### src/rtl/mem_arbiter.sv
// Round-robin arbiter: serialises one outstanding request per core onto a single
// memory port and routes each completion back to its issuer.
//   state | meaning
//   IDLE  | pick next requester from rr_ptr, latch its fields
//   ISSUE | present latched request until memory accepts it
//   WAIT  | wait for the memory completion, capture read data
//   DONE  | pulse core_resp_valid for the served core, advance rr_ptr
module mem_arbiter #(
  parameter int NUM_CORES  = 4,
  parameter int ADDR_WIDTH = 8,
  parameter int DATA_WIDTH = 8
) (
  input  logic                                 clk,
  input  logic                                 reset,
  input  logic [NUM_CORES-1:0]                 core_req_valid,
  input  logic [NUM_CORES-1:0]                 core_req_write,
  input  logic [NUM_CORES-1:0][ADDR_WIDTH-1:0] core_req_addr,
  input  logic [NUM_CORES-1:0][DATA_WIDTH-1:0] core_req_wdata,
  output logic [NUM_CORES-1:0]                 core_resp_valid,
  output logic [NUM_CORES-1:0][DATA_WIDTH-1:0] core_resp_rdata,
  output logic                                 mem_req_valid,
  output logic                                 mem_req_write,
  output logic [ADDR_WIDTH-1:0]                mem_req_addr,
  output logic [DATA_WIDTH-1:0]                mem_req_wdata,
  input  logic                                 mem_req_ready,
  input  logic                                 mem_resp_valid,
  input  logic [DATA_WIDTH-1:0]                mem_resp_rdata
);

  localparam int ID_W = (NUM_CORES > 1) ? $clog2(NUM_CORES) : 1;
  localparam int SW   = ID_W + 1;

  typedef enum logic [1:0] {S_IDLE, S_ISSUE, S_WAIT, S_DONE} state_t;

  state_t                state, next_state;
  logic [ID_W-1:0]       rr_ptr;
  logic [ID_W-1:0]       lat_id;
  logic                  lat_write;
  logic [ADDR_WIDTH-1:0] lat_addr;
  logic [DATA_WIDTH-1:0] lat_wdata;

  logic                  grant_found;
  logic [ID_W-1:0]       grant_id;
  logic [SW-1:0]         idx_sum;
  logic [ID_W-1:0]       cand;

  // Scan from the highest offset down so the last hit is the one closest to rr_ptr.
  always_comb begin
    grant_found = 1'b0;
    grant_id    = '0;
    idx_sum     = '0;
    cand        = '0;
    for (int i = NUM_CORES - 1; i >= 0; i--) begin
      idx_sum = {1'b0, rr_ptr} + SW'(i);
      if (idx_sum >= SW'(NUM_CORES))
        idx_sum = idx_sum - SW'(NUM_CORES);
      cand = idx_sum[ID_W-1:0];
      if (core_req_valid[cand]) begin
        grant_found = 1'b1;
        grant_id    = cand;
      end
    end
  end

  always_ff @(posedge clk) begin
    if (reset) begin
      state           <= S_IDLE;
      rr_ptr          <= '0;
      lat_id          <= '0;
      lat_write       <= 1'b0;
      lat_addr        <= '0;
      lat_wdata       <= '0;
      core_resp_rdata <= '0;
    end else begin
      state <= next_state;
      if (state == S_IDLE && grant_found) begin
        lat_id    <= grant_id;
        lat_write <= core_req_write[grant_id];
        lat_addr  <= core_req_addr[grant_id];
        lat_wdata <= core_req_wdata[grant_id];
      end
      if (state == S_WAIT && mem_resp_valid && !lat_write)
        core_resp_rdata[lat_id] <= mem_resp_rdata;
      if (state == S_DONE) begin
        if (lat_id == ID_W'(NUM_CORES - 1))
          rr_ptr <= '0;
        else
          rr_ptr <= lat_id + ID_W'(1);
      end
    end
  end

  always_comb begin
    next_state = state;
    case (state)
      S_IDLE:  if (grant_found)    next_state = S_ISSUE;
      S_ISSUE: if (mem_req_ready)  next_state = S_WAIT;
      S_WAIT:  if (mem_resp_valid) next_state = S_DONE;
      S_DONE:                      next_state = S_IDLE;
      default:                     next_state = S_IDLE;
    endcase
  end

  always_comb begin
    core_resp_valid = '0;
    mem_req_valid   = (state == S_ISSUE);
    mem_req_write   = lat_write;
    mem_req_addr    = lat_addr;
    mem_req_wdata   = lat_wdata;
    if (state == S_DONE)
      core_resp_valid[lat_id] = 1'b1;
  end

endmodule

### config.mk
export PLATFORM = asap7
export DESIGN_NAME = mem_arbiter
export DESIGN_NICKNAME = d
export VERILOG_FILES = /design/src/rtl/mem_arbiter.sv
export SDC_FILE = /design/constraint.sdc
export NUM_CORES = 1
export LEC_CHECK = 0
export BUFFER_PORTS_ARGS = -buffer_cell BUFx2_ASAP7_75t_R
export CORE_MARGIN = 2.5
export CORE_UTILIZATION = 56
export CORNER = WC
export CTS_CLUSTER_DIAMETER = 25
export DETAILED_ROUTE_END_ITERATION = 6
export PLACE_DENSITY_LB_ADDON = 0.3
export SLEW_MARGIN = 20
export SYNTH_ARGS = -nofsm -noshare
export SYNTH_HDL_FRONTEND = slang
export SYNTH_SLANG_ARGS = --single-unit
### constraint.sdc
# times in ps, capacitances in fF
create_clock -name clk -period 875 [get_ports clk]
set_input_delay 43.75 -clock clk [delete_from_list [all_inputs] [get_ports clk]]
set_output_delay 43.75 -clock clk [all_outputs]
set_load 5 [all_outputs]
==> flow_metrics.py, run 1 <==
metrics = {
    "outcome": {
        "run_status": "completed",
    },
    "grt": {
        "gr-max-usage-layer": "M2",
        "via_count_of_the_first_global_routing_pass": 3555,
        "global_route.overflow_total": 0,
        "first_pass_grt_wire_length_um": 1880,
        "grt_max_degree": 38,
        "aggregate_global_route_resource_usage_pct": 6.91,
        "global_route.usage.m3_pct": 11.6,
        "m2_usage_pct": 13.1,
        "gr-usage-m4_pct": 7.11,
    },
    "clocking": {
        "cts-root-buf": "BUFx2_ASAP7_75t_R",
        "cts_tree": "done",
        "ctsHoldBuffers": 9,
        "htree_levels": 2,
        "clock-sinks": 55,
        "worst_setup_hold_path_clk_slew_ps": 76,
        "clk-insertion-delay-late_ps": 88,
        "number_of_buffers_created_by_cts": 5,
        "cts_buffer_depth": 2,
        "post_cts_setup_repair_buffer_count": 0,
        "ctsResizeCount": 0,
    },
    "worst_setup_path": {
        "r2r-end": "mem_req_addr[1]$_SDFFE_PP0P_",
        "crit_path_start_kind": "register",
        "cp_data_arrival_time_ps": 620,
        "setup.worst_path.start": "rr_ptr[1]$_SDFFE_PP0P_",
        "cpPeakStageDelay_ps": 120,
        "path_max_fanout": 20,
        "timing.critical_path.to": "mem_req_addr[1]$_SDFFE_PP0P_",
        "cp.required_ps": 966,
        "crit_slowest_cell": "OAI21x1_ASAP7_75t_R",
        "reg2regPathDepth": 5,
        "ff_to_ff_setup_slack_ps": 346,
        "critPathKind": "reg2reg",
        "critical_path_cell_list": "INVx1 -> AO21x1 -> OAI21x1 -> AND3x4 -> AO222x2",
        "critical_r2r_launch": "rr_ptr[1]$_SDFFE_PP0P_",
        "cp-end-kind": "register",
    },
    "job": {
        "max_cap_viol": 0,
    },
    "yosys": {
        "yosys_most_used_dff": "DFFHQNx1_ASAP7_75t_R",
        "asyncSetResetFlopFracSynth_pct": 0,
        "postSynthAreaPerCell_um2": 0.124,
        "mappedNetlistNets": 481,
        "yosys_warnings": 1,
        "synth_cells": 397,
        "synth.distinct_cells": 29,
        "synth.cell_area_um2": 49.1,
        "synth.area.top_cells": "DFFHQNx1_ASAP7_75t_R (33%), OA211x2_ASAP7_75t_R (18%), AO21x1_ASAP7_75t_R (8.0%)",
        "synth_top_cells_by_count": "OA211x2_ASAP7_75t_R (75), INVx1_ASAP7_75t_R (60), DFFHQNx1_ASAP7_75t_R (55)",
        "synth_area_leader_cell": "DFFHQNx1_ASAP7_75t_R",
        "yosysMostFrequentCell": "OA211x2_ASAP7_75t_R",
        "postSynthRegisterBits": 55,
        "area_share_of_the_leading_cell_type_in_the_synthesized_netlist_pct": 32.7,
        "synth_sequential_area_ratio_pct": 32.7,
    },
    "route": {
        "detail_route.wl_per_cell_um": 2.23,
        "dr.first_iter.drc_count": 141,
        "dr_total_vias": 3834,
        "drc": 0,
        "drt_first_pass_iters": 4,
        "postRouteAntennaNets": 0,
        "wirelength_um": 1240,
        "vias_per_cell": 6.91,
    },
    "floorplanning": {
        "die_h_um": 14.4,
        "floorplan.initialDensity_pct": 59.4,
        "core_area_um2": 82.8,
        "design.die.area_um2": 206,
        "rows": 33,
        "die_x_um": 14.4,
        "ios": 138,
    },
    "timing": {
        "hold_violations": 0,
        "hold_ws_ps": 14.5,
        "tightest_slew_ps": 217,
        "setup_total_negative_slack_ps": 0,
        "timing.final.setup_violations": 0,
        "period_minus_slack_ps": 529,
        "timing.slew.headroom_pct": 32.2,
        "rsz_0062_raised_after_global_routing": "false",
        "finalClockSkew_ps": 9.40,
        "layout_worst_path_cycle_share_pct": 60.4,
        "slew_viol_final": 0,
        "fmax_mhz": 1890,
    },
    "finish": {
        "antenna_cells_inserted": 0,
        "drive_above_1_share_pct": 54.2,
        "area_added_between_synthesis_and_finish_pct": 15.0,
        "fillers": 486,
        "footprint_of_the_multi_input_gates_um2": 24.3,
        "nets": 573,
        "regArea_um2": 16.0,
        "layoutNonFillerInstCount": 555,
        "fin_area_um2": 56.5,
    },
    "pwr": {
        "power_switching_share_pct": 30.9,
        "power_density_nw_per_um2": 2370,
        "p_leak_nw": 753,
        "peakVddDrop_v": 0.000821,
        "clockPowerShare_pct": 20.4,
        "power.net_switching_mw": 0.0414,
        "internal_power_mw": 0.0917,
        "totalPowerFinal_mw": 0.134,
        "seqPwrFrac_pct": 50.2,
        "comb_power_share_pct": 29.5,
    },
    "placed_design": {
        "place.gp.congestion": 0.524,
        "numPlacedInstances": 538,
        "post-dp-hpwl_um": 1030,
        "port_buf_inserts": 137,
        "placedInstanceArea_um2": 55.1,
    },
    "min_path": {
        "worstHoldStart": "core_req_write[0]",
        "timing.hold.worst.class": "in2reg",
    },
}
-- per-layer routing --
layer  share of wire, %  routed length [um]
M2                   34                 419
M3                   40                 502
M4                   21                 257
M5                  4.9                  61
M6                    0                   0
M7                    0                   0
-- kinds of logic after synthesis --
| group | synth area share, % |
|---|---|
| AND/OR/NAND/NOR | 15.0 |
| buffers and inverters | 17.8 |
| XOR/XNOR | 0.327 |
| AO/OA/AOI/OAI | 34.3 |
| flip-flops | 32.7 |
-- stage by stage --
stage | utilization (%) | worst slack [ps]
6_report | 68.3 | 346
5_1_grt | 68.3 | 321
4_1_cts | 68.2 | 348
3_5_place_dp | 66.6 | 352
3_3_place_gp | 66.6 | 374
2_1_floorplan | - | 454
-- critical path: cells and delay by family (launching register included) --
kind	cells	cell delay [ps]
AO/OA/AOI/OAI	3	280
buffers and inverters	1	40
flip-flops	1	118
AND/OR/NAND/NOR	1	90
-- worst min-delay path by stage --
| stage | endpoint | slack [ps] | cells past startpoint |
|---|---|---|---|
| 2_1_floorplan | state[0]$_SDFFE_PP0P_ | 60 | 2 |
| 3_3_place_gp | state[0]$_SDFFE_PP0P_ | 88 | 3 |
| 3_5_place_dp | state[0]$_SDFFE_PP0P_ | 90 | 3 |
| 4_1_cts | state[0]$_SDFFE_PP0P_ | 4 | 4 |
| 5_1_grt | mem_req_addr[6]$_SDFFE_PP0P_ | 6 | 3 |
| 6_report | mem_req_write$_SDFFE_PP0P_ | 14 | 3 |
-- placed cells by master (no fill, tap or decap), types with 3 or more instances in the layout --
cell type / n
OAI21x1_ASAP7_75t_R: 3
BUFx2_ASAP7_75t_R: 153
OA211x2_ASAP7_75t_R: 75
DFFHQNx1_ASAP7_75t_R: 55
OA21x2_ASAP7_75t_R: 3
INVx1_ASAP7_75t_R: 60
AO21x1_ASAP7_75t_R: 45
NAND2x1_ASAP7_75t_R: 30
AND2x2_ASAP7_75t_R: 5
AO222x2_ASAP7_75t_R: 16
NOR2x1_ASAP7_75t_R: 18
AND3x1_ASAP7_75t_R: 7
NAND3x2_ASAP7_75t_R: 4
-- power by group through the flow --
stage                     Sequential, mW  Combinational, mW  Clock [mW]
after CTS                         0.0672             0.0396      0.0275
after global placement            0.0695             0.0385           0
after floorplan                   0.0682             0.0324           0
after global routing              0.0675             0.0412      0.0291
after detailed placement          0.0696             0.0390           0
final                             0.0671             0.0394      0.0272
-- flip-flops by register name, summed over array words and instances, names as in the netlist --
register         flops
mem_req_write        1
mem_req_wdata        8
core_resp_rdata     32
rr_ptr               2
state                2
lat_id               2
mem_req_addr         8
-- layout make-up --
| cell class | count | share of cell area (%) |
|---|---|---|
| Inverter | 61 | 4.83 |
| Sequential cell | 55 | 28.4 |
| Multi-Input combinational cell | 218 | 43.1 |
| Tap cell | 66 | 3.41 |
| Timing Repair Buffer | 148 | 19.1 |
| Clock buffer | 6 | 1.01 |
| Clock inverter | 1 | 0.181 |
(Power assumes the default switching activity.)
==> run 2: changes to the inputs <==
CORE_UTILIZATION = 47   (was 56)
clock period = 480 ps   (was 875 ps; I/O delays follow)
==> run 2 against run 1 <==
Net effect: wire length grew 8.1%; sequential share of layout area decreased by 2.3 points; setup slack got worse by 330 ps; highest routed layer unchanged; utilization is 7.6 points lower; sequential power is 82% higher; non-clock buffer count rose by 54; final cell count rose by 11%; critical path type is now reg2out; via count rose by 8.8%; power grew 110%; combinational power rose by 110%.
==> flow_metrics.py, run 2 (synthesis results as in run 1) <==
metrics = {
    "outcome": {
        "run_status": "completed",
    },
    "route": {
        "dr.first_iter.drc_count": 121,
        "wl_m3_um": 569,
        "wirelength_um": 1340,
        "dr_total_vias": 4173,
        "m4RoutedLength_um": 276,
        "drt_first_pass_iters": 4,
        "drc": 0,
        "wl_m2_um": 430,
        "detail_route.wl_per_cell_um": 2.17,
        "vias_per_cell": 6.75,
        "postRouteAntennaNets": 0,
    },
    "worst_setup_path": {
        "crit_slowest_cell": "DFFHQNx1_ASAP7_75t_R",
        "critPathMostFrequentCell": "BUFx2_ASAP7_75t_R",
        "ff_to_ff_setup_slack_ps": 23,
        "r2r-end": "mem_req_wdata[4]$_SDFFE_PP0P_",
        "cp_data_arrival_time_ps": 437,
        "cp.required_ps": 456,
        "reg2regPathDepth": 7,
        "critPathKind": "reg2out",
        "critical_r2r_launch": "rr_ptr[1]$_SDFFE_PP0P_",
        "critical_path_cell_list": "BUFx2 -> NOR2x1 -> AND3x1 -> BUFx2",
        "timing.critical_path.buf_inv": 2,
        "cp-end-kind": "primary output",
        "cpPeakStageDelay_ps": 139,
        "path_max_fanout": 7,
        "crit_path_start_kind": "register",
        "worst_path_dominant_cell_family": "flip-flops",
    },
    "timing": {
        "tightest_slew_ps": 164,
        "period_minus_slack_ps": 461,
        "hold_violations": 0,
        "timing.final.setup_violations": 0,
        "layout_worst_path_cycle_share_pct": 96.1,
        "slew_viol_final": 0,
        "setup_total_negative_slack_ps": 0,
        "timing.slew.headroom_pct": 48.7,
        "finalClockSkew_ps": 10.6,
        "rsz_0062_raised_after_global_routing": "false",
        "fmax_mhz": 2170,
    },
    "job": {
        "max_cap_viol": 0,
    },
    "clocking": {
        "cts-root-buf": "BUFx2_ASAP7_75t_R",
        "number_of_buffers_created_by_cts": 5,
        "cts_buffer_depth": 2,
        "clock-sinks": 55,
        "worst_setup_hold_path_clk_slew_ps": 84,
        "clk-insertion-delay-late_ps": 91,
        "htree_levels": 2,
        "cts_tree": "done",
    },
    "floorplanning": {
        "rows": 37,
        "floorplan.initialDensity_pct": 48.4,
        "core_area_um2": 101,
        "die_h_um": 15.2,
        "ios": 138,
        "die_x_um": 15.2,
        "design.die.area_um2": 232,
    },
    "grt": {
        "aggregate_global_route_resource_usage_pct": 6.71,
        "first_pass_grt_wire_length_um": 2000,
        "via_count_of_the_first_global_routing_pass": 3792,
        "global_route.overflow_total": 0,
        "grt_max_degree": 28,
    },
    "placed_design": {
        "post-dp-hpwl_um": 1040,
        "place.gp.congestion": 0.525,
        "port_buf_inserts": 137,
        "placedInstanceArea_um2": 56.1,
    },
    "min_path": {
        "timing.hold.worst_path_depth": 4,
        "worstHoldStart": "core_req_addr[2]",
        "timing.hold.worst_endpoint": "mem_req_addr[2]$_SDFFE_PP0P_",
        "timing.hold.worst.class": "in2reg",
    },
    "finish": {
        "antenna_cells_inserted": 0,
        "nets": 627,
        "area_added_between_synthesis_and_finish_pct": 25.2,
        "most_common_cell_after_layout_fill_and_taps_aside": "BUFx2_ASAP7_75t_R",
        "fin_area_um2": 61.5,
        "drive_above_1_share_pct": 59.2,
        "top_register": "core_resp_rdata",
        "leading_cell_types_in_the_layout_fill_and_taps_excluded": "BUFx2_ASAP7_75t_R (206), OA211x2_ASAP7_75t_R (75), INVx1_ASAP7_75t_R (59)",
        "max_reg_flops": 32,
    },
    "pwr": {
        "peakVddDrop_v": 0.00174,
        "power_density_nw_per_um2": 4660,
        "p_leak_nw": 838,
    },
}
-- run 2: cell types whose count changed in the layout (fill, tap and decap cells not counted) --
cell and delta:
BUFx24_ASAP7_75t_R +2, BUFx2_ASAP7_75t_R +53, DFFHQNx1_ASAP7_75t_R -1, INVx5_ASAP7_75t_R -1
INVx2_ASAP7_75t_R +1, DFFHQNx2_ASAP7_75t_R +1, BUFx3_ASAP7_75t_R +1, INVx1_ASAP7_75t_R -1
-- run 2: how the worst max path moves through the flow --
| stage | startpoint | to | slack [ps] | cells past startpoint |
|---|---|---|---|---|
| 6_report | state[1]$_SDFFE_PP0P_ | core_resp_valid[2] | 19 | 4 |
| 5_1_grt | state[1]$_SDFFE_PP0P_ | core_resp_valid[0] | 0.9 | 4 |
| 4_1_cts | state[1]$_SDFFE_PP0P_ | core_resp_valid[0] | 13 | 4 |
| 3_5_place_dp | rr_ptr[1]$_SDFFE_PP0P_ | mem_req_wdata[6]$_SDFFE_PP0P_ | 62 | 6 |
| 3_3_place_gp | rr_ptr[0]$_SDFFE_PP0P_ | mem_req_wdata[1]$_SDFFE_PP0P_ | 66 | 4 |
| 2_1_floorplan | state[1]$_SDFFE_PP0P_ | core_resp_rdata[4]$_SDFFE_PP0P_ | 59 | 9 |
-- run 2: where the power goes --
group	internal (mW)	leakage, nW	total, mW	switching (mW)
sequential	0.116	144	0.122	0.00550
combinational	0.0411	665	0.0810	0.0392
clock	0.0482	28.8	0.0840	0.0357
total	0.206	838	0.287	0.0804
-- run 2: through the flow --
step / setup slack [ps] / utilization, % / hold slack (ps) / cells / total power, mW
2_1_floorplan: 59.2 / - / 40.3 / 397 / 0.183
3_3_place_gp: 66.2 / 55.3 / 68.3 / 556 / 0.198
3_5_place_dp: 61.6 / 55.3 / 69.0 / 556 / 0.199
4_1_cts: 13.0 / 60.1 / 0.00722 / 611 / 0.287
5_1_grt: 0.919 / 60.6 / 11.8 / 618 / 0.295
6_report: 18.5 / 60.6 / 18.2 / 618 / 0.287
-- run 2: routing by layer --
layer / part of all wire [%] / up-vias / global-route usage [%]
M2: 32 / 2157 / 12.5
M3: 42 / 313 / 11.9
M6: 0 / 0 / 0
M7: 0 / - / 0
M4: 21 / 55 / 6.90
M1: - / 1648 / -
M5: 4.8 / 0 / 2.00
-- run 2: tightest hold or removal path, cell delays in order --
cell and delay, ps:
BUFx2_ASAP7_75t_R 23, AO21x1_ASAP7_75t_R 29, AO222x2_ASAP7_75t_R 44, BUFx2_ASAP7_75t_R 28
-- run 2: timing repair --
action | 4_1_cts | 5_1_grt
hold buffers | 47 | 7
resized for setup | 0 | 1
endpoints found under the hold margin | 51 | 27
setup endpoints to repair | 0 | 1
setup buffers | 0 | 0
-- run 2: layout make-up --
| class | instances | area (um^2) |
|---|---|---|
| clock buffers | 8 | 1.44 |
| fillers | 570 | 39.9 |
| inverters | 61 | 2.74 |
| multi-input cells | 218 | 24.3 |
| flip-flops and latches | 55 | 16.1 |
| well taps | 74 | 2.16 |
| repair buffers | 202 | 14.7 |
